<file path="src/rtl/md_sequencer.sv">
// md_sequencer
//
// Multicycle sequencer for the multiply/divide resource. A one-cycle launch
// request from the main control unit starts a mult, a div, or (optionally) a
// divm with both operands fetched from memory. The block drives the Mult/Div
// unit enables, the Div operand-select muxes, the Hi/Lo source mux and write
// enables, and the memory address mux ownership during a divm fetch. It
// reports completion (done) or divide-by-zero (div0_excpt) and holds busy
// high for the whole operation.
//
// Optional feature macro: MD_DIVM_EN
//   defined   -> divm fetch states exist and op_sel 2'b10 runs divm.
//   undefined -> op_sel 2'b10 is ignored like 2'b11, and mem_own,
//                mem_addr_sel, mdr_write, div_a_sel, div_b_sel are tied to 0.
//
// Parameters:
//   MULT_CYCLES  cycles mult_ctrl is held before writeback (>= 1)
//   DIV_CYCLES   cycles the divider runs after operand load (>= 1)
//
// Ports:
//   clk           clock
//   reset         synchronous, active-high
//   op_start      launch pulse, sampled only in IDLE
//   op_sel        00 mult, 01 div, 10 divm, 11 reserved
//   divisor_zero  divider B input (post-mux) is zero
//   busy          state is not IDLE
//   done          one-cycle pulse in writeback
//   div0_excpt    one-cycle pulse on divide-by-zero
//   mult_ctrl     Mult unit run enable
//   div_a_write   Div operand A write enable
//   div_b_write   Div operand B write enable
//   div_a_sel     Div operand A select (0 A_Out, 1 MDR)
//   div_b_sel     Div operand B select (0 B_Out, 1 MDR)
//   md_select     Hi/Lo source select (0 Div, 1 Mult)
//   hi_write      Hi register write enable
//   lo_write      Lo register write enable
//   mem_own       this block owns the memory address mux
//   mem_addr_sel  memory address source (0 A_Out, 1 B_Out)
//   mdr_write     MDR write enable
//
// All outputs are registered copies of the next-state decode, so each output
// is a pure function of the current state.

module md_sequencer #(
    parameter int MULT_CYCLES = 32,
    parameter int DIV_CYCLES  = 32
) (
    input  logic       clk,
    input  logic       reset,
    input  logic       op_start,
    input  logic [1:0] op_sel,
    input  logic       divisor_zero,
    output logic       busy,
    output logic       done,
    output logic       div0_excpt,
    output logic       mult_ctrl,
    output logic       div_a_write,
    output logic       div_b_write,
    output logic       div_a_sel,
    output logic       div_b_sel,
    output logic       md_select,
    output logic       hi_write,
    output logic       lo_write,
    output logic       mem_own,
    output logic       mem_addr_sel,
    output logic       mdr_write
);

    localparam int MAX_CYC = (MULT_CYCLES > DIV_CYCLES) ? MULT_CYCLES : DIV_CYCLES;
    // Keep at least one counter bit so a 1-cycle configuration still elaborates.
    localparam int CNT_W   = (MAX_CYC > 1) ? $clog2(MAX_CYC) : 1;

    localparam logic [CNT_W-1:0] MULT_LOAD = CNT_W'(MULT_CYCLES - 1);
    localparam logic [CNT_W-1:0] DIV_LOAD  = CNT_W'(DIV_CYCLES - 1);

    localparam logic [1:0] OP_MULT = 2'b00;
    localparam logic [1:0] OP_DIV  = 2'b01;
`ifdef MD_DIVM_EN
    localparam logic [1:0] OP_DIVM = 2'b10;
`endif

    typedef enum logic [3:0] {
        S_IDLE,
        S_MULT_RUN,
        S_DIV_LOAD,
`ifdef MD_DIVM_EN
        S_RDA_ADDR,
        S_RDA_WAIT,
        S_LOADA,
        S_RDB_ADDR,
        S_RDB_WAIT,
        S_LOADB,
`endif
        S_DIV_RUN,
        S_WB,
        S_EXC
    } state_t;

    state_t           state_q, state_d;
    logic [CNT_W-1:0] cnt_q, cnt_d;
    logic [1:0]       op_q, op_d;

    logic busy_q, busy_d;
    logic done_q, done_d;
    logic div0_excpt_q, div0_excpt_d;
    logic mult_ctrl_q, mult_ctrl_d;
    logic div_a_write_q, div_a_write_d;
    logic div_b_write_q, div_b_write_d;
    logic md_select_q, md_select_d;
    logic hi_write_q, hi_write_d;
    logic lo_write_q, lo_write_d;
`ifdef MD_DIVM_EN
    logic div_a_sel_q, div_a_sel_d;
    logic div_b_sel_q, div_b_sel_d;
    logic mem_own_q, mem_own_d;
    logic mem_addr_sel_q, mem_addr_sel_d;
    logic mdr_write_q, mdr_write_d;
`endif

    // Next-state and counter logic.
    always_comb begin
        state_d = state_q;
        cnt_d   = cnt_q;
        op_d    = op_q;
        case (state_q)
            S_IDLE: begin
                if (op_start) begin
                    case (op_sel)
                        OP_MULT: begin
                            state_d = S_MULT_RUN;
                            cnt_d   = MULT_LOAD;
                            op_d    = op_sel;
                        end
                        OP_DIV: begin
                            state_d = S_DIV_LOAD;
                            op_d    = op_sel;
                        end
`ifdef MD_DIVM_EN
                        OP_DIVM: begin
                            state_d = S_RDA_ADDR;
                            op_d    = op_sel;
                        end
`endif
                        default: ; // reserved selects are ignored
                    endcase
                end
            end
            S_MULT_RUN: begin
                if (cnt_q == '0) state_d = S_WB;
                else             cnt_d   = cnt_q - CNT_W'(1);
            end
            S_DIV_LOAD: begin
                if (divisor_zero) begin
                    state_d = S_EXC;
                end else begin
                    state_d = S_DIV_RUN;
                    cnt_d   = DIV_LOAD;
                end
            end
`ifdef MD_DIVM_EN
            // Memory reads are synchronous, so each operand needs an address
            // cycle, a wait cycle that captures MDR, and a load cycle.
            S_RDA_ADDR: state_d = S_RDA_WAIT;
            S_RDA_WAIT: state_d = S_LOADA;
            S_LOADA:    state_d = S_RDB_ADDR;
            S_RDB_ADDR: state_d = S_RDB_WAIT;
            S_RDB_WAIT: state_d = S_LOADB;
            S_LOADB: begin
                if (divisor_zero) begin
                    state_d = S_EXC;
                end else begin
                    state_d = S_DIV_RUN;
                    cnt_d   = DIV_LOAD;
                end
            end
`endif
            S_DIV_RUN: begin
                if (cnt_q == '0) state_d = S_WB;
                else             cnt_d   = cnt_q - CNT_W'(1);
            end
            S_WB:    state_d = S_IDLE;
            S_EXC:   state_d = S_IDLE;
            default: state_d = S_IDLE;
        endcase
    end

    // Output decode from the next state; registered below so outputs track
    // the state register exactly.
    always_comb begin
        busy_d        = (state_d != S_IDLE);
        done_d        = (state_d == S_WB);
        div0_excpt_d  = (state_d == S_EXC);
        mult_ctrl_d   = (state_d == S_MULT_RUN);
        hi_write_d    = (state_d == S_WB);
        lo_write_d    = (state_d == S_WB);
        md_select_d   = (state_d == S_WB) && (op_d == OP_MULT);
        div_a_write_d = (state_d == S_DIV_LOAD);
        div_b_write_d = (state_d == S_DIV_LOAD);
`ifdef MD_DIVM_EN
        div_a_write_d  = div_a_write_d || (state_d == S_LOADA);
        div_b_write_d  = div_b_write_d || (state_d == S_LOADB);
        div_a_sel_d    = (state_d == S_LOADA);
        div_b_sel_d    = (state_d == S_LOADB);
        mem_own_d      = (state_d == S_RDA_ADDR) || (state_d == S_RDA_WAIT) ||
                         (state_d == S_RDB_ADDR) || (state_d == S_RDB_WAIT);
        mem_addr_sel_d = (state_d == S_RDB_ADDR) || (state_d == S_RDB_WAIT);
        mdr_write_d    = (state_d == S_RDA_WAIT) || (state_d == S_RDB_WAIT);
`endif
    end

    always_ff @(posedge clk) begin
        if (reset) begin
            state_q        <= S_IDLE;
            cnt_q          <= '0;
            op_q           <= '0;
            busy_q         <= 1'b0;
            done_q         <= 1'b0;
            div0_excpt_q   <= 1'b0;
            mult_ctrl_q    <= 1'b0;
            div_a_write_q  <= 1'b0;
            div_b_write_q  <= 1'b0;
            md_select_q    <= 1'b0;
            hi_write_q     <= 1'b0;
            lo_write_q     <= 1'b0;
`ifdef MD_DIVM_EN
            div_a_sel_q    <= 1'b0;
            div_b_sel_q    <= 1'b0;
            mem_own_q      <= 1'b0;
            mem_addr_sel_q <= 1'b0;
            mdr_write_q    <= 1'b0;
`endif
        end else begin
            state_q        <= state_d;
            cnt_q          <= cnt_d;
            op_q           <= op_d;
            busy_q         <= busy_d;
            done_q         <= done_d;
            div0_excpt_q   <= div0_excpt_d;
            mult_ctrl_q    <= mult_ctrl_d;
            div_a_write_q  <= div_a_write_d;
            div_b_write_q  <= div_b_write_d;
            md_select_q    <= md_select_d;
            hi_write_q     <= hi_write_d;
            lo_write_q     <= lo_write_d;
`ifdef MD_DIVM_EN
            div_a_sel_q    <= div_a_sel_d;
            div_b_sel_q    <= div_b_sel_d;
            mem_own_q      <= mem_own_d;
            mem_addr_sel_q <= mem_addr_sel_d;
            mdr_write_q    <= mdr_write_d;
`endif
        end
    end

    assign busy         = busy_q;
    assign done         = done_q;
    assign div0_excpt   = div0_excpt_q;
    assign mult_ctrl    = mult_ctrl_q;
    assign div_a_write  = div_a_write_q;
    assign div_b_write  = div_b_write_q;
    assign md_select    = md_select_q;
    assign hi_write     = hi_write_q;
    assign lo_write     = lo_write_q;
`ifdef MD_DIVM_EN
    assign div_a_sel    = div_a_sel_q;
    assign div_b_sel    = div_b_sel_q;
    assign mem_own      = mem_own_q;
    assign mem_addr_sel = mem_addr_sel_q;
    assign mdr_write    = mdr_write_q;
`else
    assign div_a_sel    = 1'b0;
    assign div_b_sel    = 1'b0;
    assign mem_own      = 1'b0;
    assign mem_addr_sel = 1'b0;
    assign mdr_write    = 1'b0;
`endif

endmodule

</file>
<file path="config.mk">
export PLATFORM = asap7
export DESIGN_NAME = md_sequencer
export DESIGN_NICKNAME = d
export VERILOG_FILES = /design/src/rtl/md_sequencer.sv
export SDC_FILE = /design/constraint.sdc
export NUM_CORES = 1
export LEC_CHECK = 0
export BUFFER_PORTS_ARGS = -buffer_cell BUFx2_ASAP7_75t_R
export CAP_MARGIN = 20
export CORE_MARGIN = 1
export CORE_UTILIZATION = 53
export CORNER = TC
export CTS_CLUSTER_DIAMETER = 50
export DETAILED_ROUTE_END_ITERATION = 8
export GPL_TIMING_DRIVEN = 0
export PLACE_DENSITY = 0.79
export SETUP_SLACK_MARGIN = 50.0
export SYNTH_ARGS = -nofsm -noshare
export SYNTH_HDL_FRONTEND = slang
export SYNTH_SLANG_ARGS = --single-unit
</file>
<file path="constraint.sdc">
# times in ps, capacitances in fF
create_clock -name clk -period 292 [get_ports clk]
set_input_delay 73 -clock clk [delete_from_list [all_inputs] [get_ports clk]]
set_output_delay 73 -clock clk [all_outputs]
set_load 1 [all_outputs]
</file>
==> Word level (Yosys, flattened, before mapping) <==
Cells that the tools add are included.
{ "totals": {"regBits": 17, "output_inout_bits": 14} }
{ "op_classes": {"n_addsub": 1, "eq_ne": 12, "muxes": 13, "n_reduce_logical": 10} }
{ "ops": {"columns": ["cell", "count"], "rows": [
  ["$mux 5", 4],
  ["$pmux 5 s3", 1],
  ["$eq 4x2->1 const B", 3],
  ["$pmux 4 s3", 1],
  ["$eq 4x1->1 const B", 2],
  ["$eq 4x3->1 const B", 2],
  ["$mux 4", 2],
  ["$pmux 4 s2", 1],
  ["$mux 2", 3],
  ["$ne 2x2->1 const B", 3],
  ["$logic_not 5->1", 1],
  ["$reduce_and 5->1", 1],
  ["$sub 5x1->5 const B", 1],
  ["$logic_not 2->1", 2],
  ["$logic_not 4->1", 1],
  ["$reduce_bool 4->1", 1],
  ["$reduce_or 2->1", 2],
  ["$mux 3", 1],
  ["$reduce_bool 3->1", 1],
  ["$eq 2x1->1 const B", 1],
  ["$ne 2x1->1 const B", 1],
  ["$logic_and 1x1->1", 1]
]} }

==> Depth between registers and ports, before layout <==
Gate-level depths: netlist (run 1).
{ "logic_depth": {"word_depth": 7, "depth_mapped": 5} }

==> Least setup slack after synthesis (run 1) <==
OpenSTA, ideal clock, no wires.
{ "synth_path": {"path_type": "flip-flop to flip-flop", "from": "register state_q[2]", "to": "register md_select_q (netlist: md_select)", "setup_ps": 17.5, "arrival_ps": 195.6, "required_time_ps": 274.5, "setup_slack_ps": 78.9, "path_stages_with_launch": 5, "path_buffers": 0, "period_less_slack_ps": 213.1, "path_cell_list": "DFFHQNx1 > AND2x2 > AND4x1 > AND2x2 > OA21x2"} }
{ "synth_between": {"elab_chain_len": 5, "word_cells_on_any_way": 13, "cone_classes": "4 x eq/ne; 5 x mux; 4 x reduce/logical"} }
{ "synth_rtl": {"columns": ["element", "line", "rtl"], "rows": [
  ["start: declaration", "99", "state_t state_q, state_d;"],
  ["start signal: assignment", "233", "state_q <= state_d;"],
  ["$eq 4x2->1, or another cell as far along", "125", "case (state_q)"],
  ["$reduce_or 2->1 (no line) / $mux 4 (equally long branches)", null, null],
  ["$pmux 4 s3", "125", null],
  ["$eq 4x3->1", "196", "md_select_d = (state_d == S_WB) && (op_d == OP_MULT);"],
  ["$logic_and 1x1->1 (*)", "196", null],
  ["end signal: assignment", "242", "md_select_q <= md_select_d;"],
  ["end: declaration", "109", "logic md_select_q, md_select_d;"]
]} }
Mark *: on every way between the ends. The rest lies on a longest branch, timed or not.
A chain may end at the register's enable or synchronous reset.

==> Worst setup path after layout (run 1) <==
Ends and elaborated chain as after synthesis.

==> impl_metrics.yaml, run 1 <==
worst_setup_path:
  worst_setup_path_end_kind: "flop"
  cp_max_fo: 7
  arrival_ps: 260
  start_kind: "flop"
  required_ps: 325
  path_class: "flop to flop"
synthesis:
  synthTopCellsByCount: "17 x INVx1, 16 x DFFHQNx1, 9 x BUFx2"
  avgSynthCellArea_um2: 0.124
  netlist_area_um2: 12.1
  synthArstFlopShare_pct: 0
  synth.top_cell.area_share_pct: 38.4
  ys.flop_type: "DFFHQNx1"
  netlist_top_cells_area: "DFFHQNx1 38%, INVx1 6.1%, BUFx2 5.4%"
  synth.most_common_cell: "INVx1"
  yosysUniqueCellTypes: 29
  ys_ff_latch: 16
  synth.largest_area_cell: "DFFHQNx1"
  synth_warnings: 1
  ys_seq_area_share_pct: 38.4
  synthCells: 98
power_and_ir_drop:
  ir_drop_uv: 3690
  power_leakage_nw: 12.8
  power_density_nw_per_um2: 11300
  totalPowerFinal_mw: 0.166
timing:
  period_share_pct: 77.7
  setup-violations-final: 0
  tns_ps: 0
  rsz0062_at_grt: "no"
  final.setup_skew_ps: 3.03
  slew_headroom_pct: 80.3
  holdWs_ps: 47.1
  fmax_ghz: 4.41
  maxSlewViolCount: 0
  min_period_ps: 227
  hold_viol_final: 0
  worst_pin_slew_ps: 62.9
routing:
  m2Wirelength_um: 69
  drt-wirelength-per-cell_um: 1.18
  wl_m3_um: 77
  routed_via_density: 5.58
  drt_iter0_drc: 15
  drtPass1Iterations: 2
  drc: 0
  via_count: 854
  wl_um: 181
  wl_m4_um: 20
  postRouteAntennaNets: 0
clocking:
  cts_tree: "built"
  cts_max_path_buffers: 2
  clkTransAtPathRegs_ps: 28
  cts.htree.levels: 1
  cts_setup_buffers: 0
  clock-sinks: 16
  cts_made_buffers: 3
  cts_hold_buf: 0
  clockRootBuffer: "BUFx2"
  cts_resized: 0
  clock_latency_ps: 43
cells_and_area:
  fin_nets: 126
  syn2layout_area_growth_pct: 20.2
  n_antenna_cell: 0
  final_area_um2: 14.6
  drive_gt1_share_pct: 41.2
  fillers: 123
placement:
  hpwl_um: 148
  place.gp.congestion: 0.486
  io_buffer_count: 13
  postPlaceCellArea_um2: 14.3
floorplan:
  die_area_um2: 46.0
  pin_count: 20
  fp.dieW_um: 6.79
  fp.dieH_um: 6.79
  core-area_um2: 21.8
  row_count: 17
  initial_core_util_pct: 55.7
global_route:
  grt_max_degree: 10
  grt_usage_pct: 5.35
  overflow: 0
  grt_pass1_vias: 754
  grt_pass1_wl_um: 300
min_path:
  min_path_type: "input port to flop"
run_status:
  status: "finished, final reports clean"
flow_run:
  maxCapViolations: 0
==> area by class of cell <==
type / count / area, um^2 / share of cell area, %
Sequential cell: 16 / 4.67 / 32.0
Multi-Input combinational cell: 53 / 5.83 / 40.0
Tap cell: 34 / 0.991 / 6.79
Timing Repair Buffer: 13 / 0.948 / 6.49
Buffer: 10 / 0.802 / 5.49
Tie cell: 5 / 0.219 / 1.50
Inverter: 18 / 0.802 / 5.49
Clock buffer: 4 / 0.335 / 2.30
==> routing by layer <==
metal	vias to the layer above	share of wire, %	track usage [%]
M1	357	-	-
M2	431	38	10.8
M3	52	43	9.67
M4	14	11	1.92
M5	0	7.7	4.04
M6	0	0	0
M7	-	0	0
==> layout by cell type, fill, tap and decap left out, drive strengths merged <==
master	instances
BUF	27
INV	18
DFFHQN	16
AND2	7
OA21	6
NAND2	5
TIELO	5
OR3	5
AND4	4
AND3	4
AO21	3
AOI21	3
AND5	3
OAI21	2
NOR2	2
AOI211	2
OR4	2
OA31	1
AO221	1
XOR2	1
AOI221	1
OR2	1
==> stage by stage <==
| stage | util (%) | setup slack (ps) | instances |
|---|---|---|---|
| after CTS | 66.9 | 65.6 | 153 |
| after floorplan | - | 78.9 | 102 |
| after global routing | 66.9 | 58.0 | 153 |
| after global placement | 65.4 | 68.2 | 149 |
| final | 66.9 | 65.1 | 153 |
| after detailed placement | 65.4 | 67.5 | 149 |
==> power breakdown <==
| part | internal [mW] | leakage [nW] | switching (mW) |
|---|---|---|---|
| logic | 0.0252 | 8.89 | 0.0223 |
| registers | 0.0746 | 3.56 | 0.00658 |
| clock network | 0.0168 | 0.341 | 0.0201 |
| total | 0.117 | 12.8 | 0.0490 |
==> critical path: stages (launching register included) <==
cell      delay (ps)
DFFHQNx1          80
AND2x2            36
AND4x1            51
AND2x2            28
OA21x2            20
==> worst paths after layout <==
path                            slack [ps]  cells after the start                   from                    end
worst max-delay path                    65                      4  state_q[2]$_SDFF_PP0_   md_select$_SDFF_PP0_
worst min-delay path                    47                      2                  reset  state_q[1]$_SDFF_PP0_
worst max register to register          65                      4  state_q[2]$_SDFF_PP0_   md_select$_SDFF_PP0_
worst min register to register          64                      2     op_q[1]$_SDFF_PP0_     op_q[1]$_SDFF_PP0_
==> flip-flops by register name, summed over array words and instances, names as in the netlist <==
signal	flops
mult_ctrl	1
state_q	3
busy	1
lo_write	1
cnt_q	5
md_select	1
div_b_write	1
div0_excpt	1
op_q	2
==> kinds of logic after synthesis <==
family                 Yosys count  share of synthesized area, %
XOR/XNOR                         1                          1.32
AO/OA/AOI/OAI                   19                          19.6
other                            1                         0.360
AND/OR/NAND/NOR                 33                          27.1
flip-flops                      16                          38.4
buffers and inverters           28                          13.2
Note: power is estimated with default switching activity, not from simulation.
==> run 2, diff against run 1 <==
==> constraint.sdc (replaced) <==
# times in ps, capacitances in fF
create_clock -name clk -period 228 [get_ports clk]
set_input_delay 57 -clock clk [delete_from_list [all_inputs] [get_ports clk]]
set_output_delay 57 -clock clk [all_outputs]
set_load 1 [all_outputs]
==> impl_metrics.yaml, run 2 (synthesized netlist as in run 1, its figures left out) <==
worst_setup_path:
  cp_max_fo: 3
  r2r-end: "mult_ctrl$_SDFF_PP0_"
  regToRegSetupSlack_ps: 25
  reg2reg_depth: 5
  start_kind: "flop"
  path_class: "flop to output port"
  worstSetupStartpoint: "lo_write$_SDFF_PP0_"
  r2r-start: "cnt_q[0]$_SDFFE_PP0P_"
  worst_setup_path_end_kind: "output port"
  arrival_ps: 147
  required_ps: 171
power_and_ir_drop:
  power_switching_mw: 0.0692
  totalPowerFinal_mw: 0.226
  ir_drop_uv: 5420
  power_leakage_nw: 16.8
  p_seq_share_pct: 45.0
  power_density_nw_per_um2: 13700
  switching_share_pct: 30.7
  clock_power_share_pct: 17.4
  combPwrFrac_pct: 37.6
  p_int_mw: 0.157
timing:
  fmax_ghz: 4.91
  final.setup_skew_ps: 3.87
  slew_headroom_pct: 85.5
  setup-violations-final: 0
  fin_ws_ps: 24.2
  hold_viol_final: 0
  min_period_ps: 204
  maxSlewViolCount: 0
  worst_pin_slew_ps: 46.3
  rsz0062_at_grt: "yes"
  tns_ps: 0
  period_share_pct: 89.4
floorplan:
  fp.dieW_um: 6.79
  pin_count: 20
  row_count: 17
  fp.dieH_um: 6.79
  initial_core_util_pct: 55.7
  core-area_um2: 21.8
  die_area_um2: 46.0
global_route:
  grt_pass1_vias: 923
  grt_usage_pct: 6.93
  grt_max_degree: 10
  overflow: 0
  grt_pass1_wl_um: 387
routing:
  routed_via_density: 5.47
  via_count: 891
  wl_um: 232
  drt_iter0_drc: 22
  drtPass1Iterations: 3
  drt-wirelength-per-cell_um: 1.42
  drc: 0
  postRouteAntennaNets: 0
cells_and_area:
  syn2layout_area_growth_pct: 35.3
  largest_reg_flops: 5
  seqCellArea_um2: 4.68
  biggestRegsByFlops: "cnt_q: 5 flops, state_q: 3 flops, op_q: 2 flops"
  multi_input_comb_area_um2: 6.30
  final_common_cell: "BUFx3"
  drive_gt1_share_pct: 49.6
  n_antenna_cell: 0
  fillers: 113
  top_register: "cnt_q"
  fin_nets: 137
  post-route-util_pct: 75.3
  final_cell_mix: "18 x BUFx3, 15 x INVx1, 15 x DFFHQNx1, 13 x BUFx2"
clocking:
  cts_tree: "built"
  cts.htree.levels: 1
  clock-sinks: 16
  clkTransAtPathRegs_ps: 29
  clock_latency_ps: 44
  clockRootBuffer: "BUFx2"
  cts_max_path_buffers: 2
  cts_made_buffers: 3
  cts_hold_buf: 0
placement:
  hpwl_um: 162
  place_ws_ps: 14.8
  io_buffer_count: 13
  place.gp.congestion: 0.494
min_path:
  worstHoldEndpoint: "state_q[1]$_SDFF_PP0_"
  whs_path_depth: 2
  min_path_type: "input port to flop"
  hold_path_startpoint: "reset"
run_status:
  status: "finished, final reports clean"
flow_run:
  maxCapViolations: 0
run 2: worst max-delay path: stages, from the launching register on:
cell and delay [ps]:
DFFHQNx1 57, INVx2 12, BUFx3 19, BUFx6f 16
run 2: power groups by stage:
stage / Combinational, mW / Clock, mW / Sequential (mW)
final: 0.0849 / 0.0393 / 0.102
after global placement: 0.0622 / 0 / 0.108
after detailed placement: 0.0629 / 0 / 0.108
after floorplan: 0.0542 / 0 / 0.107
after global routing: 0.0885 / 0.0412 / 0.102
after CTS: 0.0810 / 0.0389 / 0.101
run 2: worst max-delay path by stage:
stage / endpoint / cells past startpoint
final: hi_write / 3
after floorplan: md_select$_SDFF_PP0_ / 4
after detailed placement: md_select$_SDFF_PP0_ / 4
after global placement: md_select$_SDFF_PP0_ / 4
after CTS: hi_write / 3
after global routing: div_b_write / 3
run 2: per-stage QoR:
step / instances / hold WS, ps / instance area [um^2]
floorplan: 102 / 60.4 / 12.6
global placement: 149 / 62.5 / 14.6
detailed placement: 149 / 63.5 / 14.6
CTS: 162 / 32.8 / 16.3
global route: 163 / 31.5 / 16.4
finish: 163 / 30.7 / 16.4
run 2: per-layer routing:
metal	global-route usage, %	routed length (um)	vias to the layer above
M7	0	0	-
M6	0	0	0
M5	3.15	12	0
M4	2.12	16	13
M3	15.5	124	37
M2	12.7	79	463
M1	-	-	378
run 2: layout make-up:
| type | instances | area share [%] |
|---|---|---|
| multi-input combinational | 53 | 38.3 |
| sequential | 16 | 28.5 |
| timing repair buffer | 24 | 14.2 |
| tap | 34 | 6.03 |
| buffer | 10 | 5.15 |
| inverter | 18 | 5.15 |
| clock buffer | 3 | 1.33 |
| tie | 5 | 1.33 |
run 2: repair_timing:
item	4_1_cts	5_1_grt
pin swaps	8	7
setup endpoints to repair	24	23
gates resized for setup	23	0
hold endpoints to repair	0	0
setup buffers	10	1
